## config.mk

```make
export PLATFORM = ihp-sg13g2
export DESIGN_NAME = spi_slave_fsm
export DESIGN_NICKNAME = d
export VERILOG_FILES = /design/src/rtl/spi_pkg.sv /design/src/rtl/spi_shift_out.sv /design/src/rtl/spi_slave_fsm.sv
export SDC_FILE = /design/constraint.sdc
export NUM_CORES = 1
export LEC_CHECK = 0
export BUFFER_PORTS_ARGS = -buffer_cell sg13g2_buf_2
export CAP_MARGIN = 25
export CORE_ASPECT_RATIO = 1.1
export CORE_MARGIN = 20
export CORE_UTILIZATION = 50
export DETAILED_ROUTE_END_ITERATION = 8
export PLACE_DENSITY = 0.82
export SETUP_SLACK_MARGIN = 0.1
export SLEW_MARGIN = 40
export SYNTH_ARGS = -nofsm -noshare
export SYNTH_HDL_FRONTEND = slang
export SYNTH_HIERARCHICAL = 1
export SYNTH_SLANG_ARGS = --single-unit
```

## constraint.sdc

```tcl
create_clock -name clk -period 2.5 [get_ports clk]
set_input_delay 0 -clock clk [delete_from_list [all_inputs] [get_ports clk]]
set_output_delay 0 -clock clk [all_outputs]
set_load 0.02 [all_outputs]
```

## src/rtl/spi_pkg.sv

```systemverilog
// Shared types and constants for the SPI slave front end of the SPI RAM.
package spi_pkg;

    localparam int DEF_WORD_W = 10;  // 2 control bits + 8 address/data bits
    localparam int DEF_DATA_W = 8;   // read data returned on MISO
    localparam int CNT_W      = 4;   // received-bit counter width

    // Control field carried in rx_data[9:8]; the RAM decodes it.
    localparam logic [1:0] WR_ADDR = 2'b00;
    localparam logic [1:0] WR_DATA = 2'b01;
    localparam logic [1:0] RD_ADDR = 2'b10;
    localparam logic [1:0] RD_DATA = 2'b11;

    typedef enum logic [2:0] {
        IDLE,
        CHK_CMD,
        WRITE,
        READ_ADD,
        READ_DATA
    } spi_state_e;

endpackage

```

## src/rtl/spi_shift_out.sv

```systemverilog
// Parallel-in/serial-out shifter that drives MISO MSB first after a load.
// MISO shows the MSB on the cycle after load and returns to 0 once the
// last bit has been held for one cycle; done marks that final edge.
module spi_shift_out
    import spi_pkg::*;
#(
    parameter int DATA_W = DEF_DATA_W
) (
    input  logic              clk,
    input  logic              rst_n,
    input  logic              clear,
    input  logic              load,
    input  logic [DATA_W-1:0] load_data,
    output logic              miso,
    output logic              busy,
    output logic              done
);

    localparam int REM_W = $clog2(DATA_W);

    logic [DATA_W-2:0] shreg;
    logic [REM_W-1:0]  remaining;

    // Last bit is on MISO and this edge retires it.
    assign done = busy && (remaining == '0);

    // Load, shift and clear of the outgoing byte.
    always_ff @(posedge clk or negedge rst_n) begin
        if (!rst_n) begin
            miso      <= 1'b0;
            busy      <= 1'b0;
            shreg     <= '0;
            remaining <= '0;
        end else if (clear) begin
            miso      <= 1'b0;
            busy      <= 1'b0;
            remaining <= '0;
        end else if (load) begin
            miso      <= load_data[DATA_W-1];
            shreg     <= load_data[DATA_W-2:0];
            remaining <= REM_W'(DATA_W - 1);
            busy      <= 1'b1;
        end else if (busy) begin
            if (done) begin
                miso <= 1'b0;
                busy <= 1'b0;
            end else begin
                miso      <= shreg[DATA_W-2];
                shreg     <= {shreg[DATA_W-3:0], 1'b0};
                remaining <= remaining - REM_W'(1);
            end
        end
    end

endmodule

```

## src/rtl/spi_slave_fsm.sv

```systemverilog
// SPI slave front end: deserialises MOSI into command words for the RAM
// and serialises RAM read data back onto MISO after a RD_DATA command.
module spi_slave_fsm
    import spi_pkg::*;
#(
    parameter int WORD_W = DEF_WORD_W,
    parameter int DATA_W = DEF_DATA_W
) (
    input  logic              clk,
    input  logic              rst_n,
    input  logic              SS_n,
    input  logic              MOSI,
    output logic              MISO,
    output logic [WORD_W-1:0] rx_data,
    output logic              rx_valid,
    input  logic [DATA_W-1:0] tx_data,
    input  logic              tx_valid
);

    localparam logic [CNT_W-1:0] LAST_BIT = CNT_W'(WORD_W - 1);
    localparam logic [CNT_W-1:0] WORD_CNT = CNT_W'(WORD_W);

    spi_state_e        state, state_next;
    logic [CNT_W-1:0]  bit_cnt;
    logic [WORD_W-2:0] rx_shift;
    logic              rd_addr_seen;
    logic              shifting, word_done, tx_load, tx_busy, tx_done;

    // Strobes derived from the current state; an abort (SS_n high) masks them all.
    always_comb begin
        shifting  = (state inside {WRITE, READ_ADD, READ_DATA}) && !SS_n && (bit_cnt < WORD_CNT);
        word_done = shifting && (bit_cnt == LAST_BIT);
        // Read data is accepted once per read: rd_addr_seen drops after shift-out.
        tx_load   = (state == READ_DATA) && !SS_n && (bit_cnt == WORD_CNT)
                    && rd_addr_seen && !tx_busy && tx_valid;
    end

    // State register.
    always_ff @(posedge clk or negedge rst_n) begin
        if (!rst_n) begin
            state <= IDLE;
        end else begin
            // NOTE: clocked state uses non-blocking assignment so every flop
            // samples pre-edge values regardless of statement order.
            state <= state_next;
        end
    end

    // Next-state logic; SS_n high returns to IDLE from anywhere.
    always_comb begin
        // NOTE: default first so no path leaves state_next unassigned (no latch).
        state_next = state;
        unique case (state)
            IDLE:    if (!SS_n) state_next = CHK_CMD;
            CHK_CMD: begin
                if (SS_n)              state_next = IDLE;
                else if (!MOSI)        state_next = WRITE;
                else if (rd_addr_seen) state_next = READ_DATA;
                else                   state_next = READ_ADD;
            end
            WRITE, READ_ADD, READ_DATA: if (SS_n) state_next = IDLE;
            default: state_next = IDLE;
        endcase
    end

    // Input shifter, bit counter, received-word register and read-address flag.
    always_ff @(posedge clk or negedge rst_n) begin
        if (!rst_n) begin
            // NOTE: rx_shift is reset too; it is a handful of flops, not a memory,
            // and a known value keeps partial words deterministic.
            bit_cnt      <= '0;
            rx_shift     <= '0;
            rx_data      <= '0;
            rx_valid     <= 1'b0;
            rd_addr_seen <= 1'b0;
        end else begin
            rx_valid <= 1'b0;
            if (SS_n || state == IDLE || state == CHK_CMD) begin
                bit_cnt <= '0;
            end else if (shifting) begin
                // Counter stops at WORD_W, so it never wraps inside a frame.
                bit_cnt  <= bit_cnt + CNT_W'(1);
                rx_shift <= {rx_shift[WORD_W-3:0], MOSI};
                if (word_done) begin
                    rx_data  <= {rx_shift, MOSI};
                    rx_valid <= 1'b1;
                    if (state == READ_ADD) rd_addr_seen <= 1'b1;
                end
            end
            if (tx_done && !SS_n) rd_addr_seen <= 1'b0;
        end
    end

    spi_shift_out #(
        .DATA_W (DATA_W)
    ) u_shift_out (
        .clk       (clk),
        .rst_n     (rst_n),
        .clear     (SS_n),
        .load      (tx_load),
        .load_data (tx_data),
        .miso      (MISO),
        .busy      (tx_busy),
        .done      (tx_done)
    );

endmodule

```

==> results of run 1 <==
kinds of logic (layout without fill, tap and decap cells):
family	after synthesis	count (layout)	synth area share [%]
AO/OA/AOI/OAI	17	17	5.06
buffers and inverters	13	55	3.34
flip-flops	40	40	60.1
multiplexers	34	34	18.9
AND/OR/NAND/NOR	42	42	12.6
per-layer routing:
| layer | track usage, % | share of wire, % |
|---|---|---|
| Metal5 | 0 | 0 |
| Metal4 | 0.130 | 3.6 |
| Metal3 | 7.85 | 44 |
| Metal2 | 12.6 | 53 |
worst min path at each step:
stage / end / startpoint
floorplan: u_shift_out/remaining[0]$_DFFE_PN0P_ / SS_n
global placement: u_shift_out/shreg[0]$_DFFE_PN0P_ / tx_data[0]
detailed placement: u_shift_out/shreg[0]$_DFFE_PN0P_ / tx_data[0]
CTS: u_shift_out/remaining[2]$_DFFE_PN0P_ / rst_n
global route: u_shift_out/remaining[2]$_DFFE_PN0P_ / rst_n
finish: u_shift_out/remaining[2]$_DFFE_PN0P_ / rst_n
report_power, final:
part           internal (W)  total (W)  switching, W
Clock              0.000132   0.000264      0.000132
Sequential         0.000954   0.000986     0.0000328
Combinational     0.0000462  0.0000738     0.0000276
Total               0.00113    0.00132      0.000193
critical path: stages (launching register included):
cell      delay (ns)
dfrbpq_1        0.20
inv_1           0.09
nor2_1          0.10
nand4_1         0.14
nor3_1          0.35
nor4_2          0.14
nor3_2          0.30
mux2_1          0.23
metrics by stage:
step / power (W) / std cells / setup WS [ns]
global placement: 0.00106 / 176 / 0.985
detailed placement: 0.00107 / 176 / 0.859
floorplan: 0.00104 / 146 / 1.13
global route: 0.00137 / 188 / 0.682
CTS: 0.00134 / 188 / 0.850
finish: 0.00132 / 188 / 0.839
flip-flops by register name, indices dropped and copies added, names as in the netlist:
register               flops
rx_shift                   9
state                      3
bit_cnt                    4
rx_data                   10
u_shift_out/busy           1
u_shift_out/shreg          7
rx_valid                   1
u_shift_out/remaining      3
u_shift_out/miso           1
rd_addr_seen               1
timing repair:
action	4_1_cts	5_1_grt
setup buffers	0	0
hold buffers	3	0
hold endpoints to repair	4	0
cells in the final DEF (no fill, tap or decap), drive strengths merged:
| cell | synthesis | final |
|---|---|---|
| nor3 | 8 | 8 |
| nor4 | 1 | 1 |
| and2 | 3 | 3 |
| a221oi | 1 | 1 |
| nand4 | 1 | 1 |
| nor2b | 6 | 6 |
| dfrbpq | 40 | 40 |
| buf | 3 | 42 |
| mux2 | 34 | 34 |
| dlygate4sd3 | 0 | 3 |
| a22oi | 1 | 1 |
| nand2 | 3 | 3 |
| or3 | 1 | 1 |
| nand3 | 4 | 4 |
| or4 | 1 | 1 |
| a21oi | 6 | 6 |
| inv | 10 | 10 |
| a21o | 1 | 1 |
| nor2 | 9 | 9 |
| nand2b | 3 | 3 |
| nand3b | 2 | 2 |
| o21ai | 8 | 8 |
cell type report:
class,instances,area (um2)
timing repair buffer,36,332
inverter,10,54.4
multi-input combinational,93,1190
sequential,40,1960
clock buffer,9,131
fill,301,2430
==> run metrics, run 1 <==
status completed; H-tree levels 3; CP endpoint u_shift_out/shreg[2]$_DFFE_PN0P_; Primary FF master, synth dfrbpq_1; drt first pass iters 4; routed wl Metal3 2170 um; Final #Nets 203; routed wire length 4970 um; Max-Cap Viols 0; post-CTS sizing 0; Final period util 66.4%; CTS Sinks 40; Layout area overhead 12.5%; final hold slack 0.0238 ns; number of synthesized register bits 40; initial drt markers 58; reg-to-reg setup timing slack 0.84 ns; Final ANT Viol Nets 0; HPWL Detailed just under 4000 um; slew margin rel. a little over four fifths; FF-to-FF End u_shift_out/shreg[2]$_DFFE_PN0P_; gr usage total 4.99%; pins over their fanout limit 0; Metal4 wire len 177 um; Final Hold Fails 0; HP Class primary input to asynchronous set/reset pin; Reg clk slew, reported paths 0.04 ns; core box area 6100 um2; routed length per instance around 26 um; vias in the first global route 1215; DIE HEIGHT 125 um; Synth warnings 4; top-count cell post-synth dfrbpq_1; CP startpoint kind register; Post-Route Skew between 0.003 and 0.004 ns; vias per cell 6.58; I/O pin count 25; Synth area leaders dfrbpq_1, mux2_1, o21ai_1; GR Overflow Total 0; initial core utilization around 54%; leakage power around 170 nW; die area 14600 um2; post-synth top area cell dfrbpq_1; RSZ-0062 raised after global routing false; # DRC 0; via count 1237; Cell Area, Synth 3260 um2; die width around 120 um; Metal2 Routed Length 2630 um; layout cell share with drive strength beyond 1 approximately a fifth; Final Max Slew Viols 0; Post-DP Area 3490 um2; Max Fclk 602 MHz; Final Cell Area 3670 um2; Synth top cells by count dfrbpq_1, mux2_1, inv_1, o21ai_1, nor3_1; Final Critical Period about 1.7 ns; Setup crit start bit_cnt[1]$_DFFE_PN0P_; TritonCTS buffer count 9; CP Class register to register; post-synth top area share 60.1%; R2R depth 7; Well Taps 0; Max IR drop VDD 1820 uV; syn_nets 159; Pwr Density about 360 nW/um2; largest net degree at the start of global routing 9; WP data arrival 1.77 ns; ANT cells 0; I/O Buffers 24; worst skew pair latency about 0.22 ns; CP Data Required Time 2.61 ns; distinct cell type count after synthesis 25; CP max FO 8; first-pass GRT wire length 7850 um; Rows 21; fin util 60.2%; initial antenna violation count 0; Critical R2R Launch bit_cnt[1]$_DFFE_PN0P_; final setup fails 0; maximum root-to-sink buffer count 2; Final TNS setup 0 ns; Post-Syn Instances approximately 150; RePlAce Congestion 0.497; clock tree from TritonCTS done; critical path endpoint category register; Worst Max-Slew Pin Slew about 0.38 ns; post-synthesis sequential area ratio between 60% and 70%; Root Buffer buf_4; Syn Area/Cell 22.3 um2
Note: power is estimated with default switching activity, not from simulation.
==> run 2, diff against run 1 <==
PLACE_DENSITY = 0.85   (was 0.82)
clock period = 1.4 ns   (was 2.5 ns; I/O delays follow)
==> run 2 against run 1 <==
  * Worst hold slack improved by 0.017 ns
  * Setup slack worse by 0.78 ns
  * Global-route usage about the same
  * Count of clock-buffer cells in the layout did not move
  * Die area is the same
  * Flip-flop and latch count did not move
  * Cell area is 5.1% higher
  * Largest cell class unchanged
==> run metrics, run 2 (synthesis results as in run 1) <==
pre-CTS setup slack 0.0157 ns (-0.843 ns); status completed; Final Critical Period 1.34 ns (-0.321 ns); WP data arrival 1.44 ns (-0.33 ns); vias in the first global route 1320 (+8.6%); die width 117 um (unchanged); NetSw 0.000343 W (+78%); gr usage total 5.04% (+0.049 points); CP Class register to register; TritonCTS buffer count 9 (unchanged); Rows 21 (unchanged); Max-Cap Viols 0 (unchanged); largest net degree at the start of global routing 9 (unchanged); Final #Nets 219 (+7.9%); initial antenna violation count 0 (unchanged); CP max FO 7 (-1); largest registers rx_data: 10 flops, rx_shift: 9 flops, u_shift_out/shreg: 7 flops; CTS Sinks 40 (unchanged); Gate power share 5.9% (+0.3 points); most common cell after layout, fill and taps aside dfrbpq_1; reg-to-reg setup timing slack 0.06 ns (-0.78 ns); pins over their fanout limit 0 (unchanged); H-tree levels 3 (unchanged); worst skew pair latency 0.22 ns (about the same); initial core utilization 53.5% (unchanged); HP Class primary input to register; leakage power 168 nW (-3.1%); Int Pwr 0.00202 W (+79%); Final ANT Viol Nets 0 (unchanged); Crit-path slowest cell dfrbpq_2; core box area 6100 um2 (unchanged); slew margin rel. 88.6% (+3.7 points); ANT cells 0 (unchanged); DIE HEIGHT 125 um (unchanged); final setup fails 0 (unchanged); vias per cell 6.17 (-6.3%); routed wire length 5210 um (+4.8%); Max IR drop VDD 5400 uV (+200%); Reg power frac 74.6% (about the same); CP startpoint kind register; Layout area overhead 18.3%; drt first pass iters 4 (unchanged); GR Overflow Total 0 (unchanged); Sw Share 14.5% (-0.063 points); I/O Buffers 24 (unchanged); clock tree from TritonCTS done; Pwr Density 614 nW/um2 (+70%); most frequent CP cell nor3_2; first-pass GRT wire length 8140 um (+3.8%); CP Data Required Time 1.50 ns (-1.11 ns); via count 1258 (+1.7%); die area 14600 um2 (unchanged); Clk pwr share 19.5% (-0.5 points); Final period util 95.7% (+29 points); Reg clk slew, reported paths 0.04 ns (about the same); Final Hold Fails 0 (unchanged); Max Fclk 746 MHz (+24%); HPWL Detailed 3970 um (+3.3%); routed length per instance 25.5 um (-3.4%); Post-Route Skew 0.00407 ns (+0.000335 ns); Crit path largest cell delay 0.19 ns (-0.16 ns); register bank with the most flops rx_data; layout cell share with drive strength beyond 1 25.0% (+4.3 points); initial drt markers 46 (-21%); fin util 63.3% (+3.1 points); Root Buffer buf_4; maximum root-to-sink buffer count 2 (unchanged); final worst setup slack 0.0604 ns (-0.779 ns); Final Max Slew Viols 0 (unchanged); I/O pin count 25 (unchanged); RePlAce Congestion 0.494 (-0.64%); most frequent cells in the layout dfrbpq_1, mux2_1, buf_2; critical path endpoint category register; Well Taps 0 (unchanged); CP cell instances nor2b_2, nand4_1, nor3_2, buf_1, nor4_2, nor3_2, buf_8, mux2_1; Worst Max-Slew Pin Slew 0.286 ns (-0.0924 ns); RSZ-0062 raised after global routing true; # DRC 0 (unchanged); max reg flops 10 (unchanged)
run 2: repair_timing:
action | 4_1_cts | 5_1_grt
endpoints found under the hold margin | 3 | 0
endpoints found under the setup margin | 12 | 12
gates cloned | 0 | 0
setup buffers | 2 | 7
gates resized for setup | 1 | 8
pin swaps | 2 | 6
hold buffers | 3 | 0
run 2: power groups by stage:
| stage | clock network [W] | registers (W) | logic (W) |
|---|---|---|---|
| after global placement | 0 | 0.00178 | 0.000126 |
| after CTS | 0.000482 | 0.00177 | 0.000141 |
| after floorplan | 0 | 0.00176 | 0.0000885 |
| final | 0.000461 | 0.00177 | 0.000141 |
| after detailed placement | 0 | 0.00179 | 0.000134 |
| after global routing | 0.000521 | 0.00178 | 0.000156 |
run 2: area by class of cell:
type	count	area, um2
fillers	283	2240
clock buffers	9	131
multi-input cells	93	1200
flip-flops and latches	40	1970
inverters	10	56.2
repair buffers	52	501
run 2: per-stage QoR:
step | hold WS (ns) | cell area (um2) | total power (W) | setup TNS [ns] | std cells
detailed placement | 0.191 | 3570 | 0.00192 | 0 | 183
finish | 0.0412 | 3860 | 0.00237 | 0 | 204
floorplan | 0.0527 | 3270 | 0.00185 | 0 | 146
global route | 0.0393 | 3860 | 0.00245 | -0.137 | 204
CTS | 0.0344 | 3780 | 0.00239 | 0 | 197
global placement | 0.182 | 3570 | 0.00190 | 0 | 183
run 2: metal layers:
layer,wire length (um),share of wire [%],up-vias,global-route usage (%)
Metal3,2150,41,26,7.24
Metal1,-,-,664,-
Metal4,103,2.0,0,0
Metal2,2950,57,568,13.8
Metal5,0,0,-,0
run 2: final timing paths:
| path | start | endpoint | cells past startpoint |
|---|---|---|---|
| setup / recovery | state[2]$_DFFE_PN0P_ | u_shift_out/shreg[1]$_DFFE_PN0P_ | 8 |
| hold / removal | SS_n | bit_cnt[3]$_DFFE_PN0P_ | 3 |
| setup reg to reg | state[2]$_DFFE_PN0P_ | u_shift_out/shreg[1]$_DFFE_PN0P_ | 8 |
| hold reg to reg | u_shift_out/shreg[0]$_DFFE_PN0P_ | u_shift_out/shreg[0]$_DFFE_PN0P_ | 2 |
| max in group asynchronous | rst_n | rx_data[8]$_DFFE_PN0P_ | 3 |
| min in group asynchronous | rst_n | rx_shift[0]$_DFFE_PN0P_ | 2 |
run 2: critical path, delay by kind of cell (launching register included):
family	cells	cell delay [ns]
buffers and inverters	2	0.23
DFF	1	0.19
muxes	1	0.16
and+or+nand+nor	5	0.65
==> run 3, diff against run 2 <==
CORE_MARGIN = 35   (was 20)
==> run 3 against run 2 <==
  * Count of clock-buffer cells in the layout did not move
  * Sequential power about the same
  * Routed wire length up 10%
  * First-iteration DRC count grew 120%
  * Total power increased by 0.25%
  * Maximum frequency is 7.3% higher
  * Combinational power about the same
  * Clock power increased by 3%
  * Flip-flop and latch count unchanged
  * Largest cell class unchanged
  * Highest routed layer unchanged
==> run metrics, run 3 (synthesis results as in run 1) <==
Final Cell Area 3810 um2 (-1.2%); final hold slack 0.0209 ns (-0.0203 ns); I/O pin count 25 (unchanged); worst skew pair latency 0.22 ns (about the same); die area 22700 um2 (+56%); Worst Max-Slew Pin Slew 0.283 ns (-0.00354 ns); GR Overflow Total 0 (unchanged); Reg clk slew, reported paths 0.04 ns (about the same); largest registers rx_data: 10 flops, rx_shift: 9 flops, u_shift_out/shreg: 7 flops; clock tree from TritonCTS done; largest net degree at the start of global routing 9 (unchanged); Layout area overhead 16.9%; first-pass GRT wire length 8550 um (+5.0%); max reg flops 10 (unchanged); routed length per instance 29.1 um (+14%); Rows 21 (unchanged); fill count 302 (+6.7%); vias in the first global route 1247 (-5.5%); I/O Buffers 24 (unchanged); initial antenna violation count 0 (unchanged); Final #Nets 212 (-3.2%); Max IR drop VDD 3330 uV (-38%); HPWL Detailed 4450 um (+12%); Setup crit start state[2]$_DFFE_PN0P_; most common cell after layout, fill and taps aside dfrbpq_1; most frequent CP cell nor3_2; Pwr Density 623 nW/um2 (+1.5%); Critical R2R Launch state[2]$_DFFE_PN0P_; CP max FO 8 (+1); CP delay by family, top simple AND/OR/NAND/NOR gates; Root Buffer buf_4; routed wire length 5740 um (+10%); H-tree levels 3 (unchanged); status completed; RePlAce Congestion 0.494 (about the same); Final ANT Viol Nets 0 (unchanged); Final Max Slew Viols 0 (unchanged); CTS Sinks 40 (unchanged); # DRC 0 (unchanged); routed wl Metal3 2400 um (+11%); Post-Route Skew 0.00500 ns (+0.000934 ns); Max Fclk 801 MHz (+7.3%); critical path endpoint category register; Register Area 1970 um2 (about the same); maximum root-to-sink buffer count 2 (unchanged); CP Data Required Time 1.50 ns (about the same); CP Class register to register; most frequent cells in the layout dfrbpq_1, mux2_1, buf_2; drt first pass iters 4 (unchanged); initial drt markers 100 (+120%); ANT cells 0 (unchanged); core box area 6100 um2 (unchanged); Well Taps 0 (unchanged); Metal4 wire len 149 um (+45%); CP cell instances nor2b_2, nand4_1, nor3_2, nor2_1, nor3_2, buf_8, mux2_1; Final TNS setup 0 ns (unchanged); pins over their fanout limit 0 (unchanged); via count 1265 (+0.56%); multi-input logic area 1210 um2 (+0.30%); die width 147 um (+26%); vias per cell 6.42 (+4.1%); Max-Cap Viols 0 (unchanged); Final Critical Period 1.25 ns (-0.0908 ns); Post-DP Area 3550 um2 (-0.56%); slew margin rel. 88.7% (+0.14 points); Crit path largest cell delay 0.20 ns (about the same); leakage power 166 nW (-0.90%); count of buffer and inverter cells on the critical path 1 (-1); Final period util 89.2% (-6.5 points); Crit-path slowest cell dfrbpq_2; register bank with the most flops rx_data; DIE HEIGHT 155 um (+24%); final setup fails 0 (unchanged); layout cell share with drive strength beyond 1 26.4% (+1.4 points); WP data arrival 1.35 ns (-0.09 ns); TritonCTS buffer count 9 (unchanged); HP Class primary input to asynchronous set/reset pin; CP startpoint kind register; initial core utilization 53.5% (unchanged); gr usage total 3.37% (-1.7 points); Final Hold Fails 0 (unchanged); Metal2 Routed Length 3190 um (+8.2%); RSZ-0062 raised after global routing true
run 3: cell types whose count changed in the layout (fill, tap and decap cells not counted):
cell,delta
buf_2,+1
dfrbpq_2,-1
nor2_2,+1
dfrbpq_1,+1
buf_1,-8
nor2_1,-1
run 3: per-layer routing:
metal | track usage, % | part of all wire (%) | vias to the layer above
Metal1 | - | - | 645
Metal5 | 0 | 0 | -
Metal2 | 8.60 | 56 | 588
Metal3 | 5.24 | 42 | 32
Metal4 | 0 | 2.6 | 0
run 3: metrics by stage:
stage               util [%]  setup WS (ns)  instances  total power (W)
global route            62.5         0.0859        197          0.00245
detailed placement      58.2         0.0497        180          0.00191
CTS                     61.5          0.111        193          0.00239
finish                  62.5          0.151        197          0.00237
global placement        58.2          0.143        180          0.00190
floorplan                  -          0.125        146          0.00185
run 3: worst register-to-register path, stage delays in order, from the launching register on:
cell	delay, ns
dfrbpq_2	0.20
nor2b_2	0.13
nand4_1	0.15
nor3_2	0.17
nor2_1	0.08
nor3_2	0.12
buf_8	0.11
mux2_1	0.16
run 3: area by class of cell:
cell class                 count  area share, %
clock buffer                   9           3.43
multi-input combinational     93           31.7
inverter                      10           1.48
sequential                    40           51.5
timing repair buffer          45           11.9
run 3: report_power, final:
group | total (W) | switching, W | internal (W)
combinational | 0.000139 | 0.0000553 | 0.0000835
sequential | 0.00176 | 0.0000586 | 0.00170
clock | 0.000473 | 0.000238 | 0.000235
total | 0.00237 | 0.000352 | 0.00202
run 3: final timing paths:
kind,end,slack [ns],depth (start not counted)
min in group clk,bit_cnt[3]$_DFFE_PN0P_,0.05,3
worst min register to register,rx_data[4]$_DFFE_PN0P_,0.32,1
worst max register to register,u_shift_out/shreg[4]$_DFFE_PN0P_,0.15,7
worst max-delay path,u_shift_out/shreg[4]$_DFFE_PN0P_,0.15,7
worst min-delay path,rd_addr_seen$_DFFE_PN0P_,0.02,1
max in group asynchronous,u_shift_out/busy$_DFF_PN0_,0.86,3
run 3: repair_timing:
action                                  CTS  global route
hold buffers                              3             0
pin swaps                                 1             3
gates resized for setup                   1             9
setup buffers                             1             4
endpoints found under the setup margin    5             8
endpoints found under the hold margin     4             0
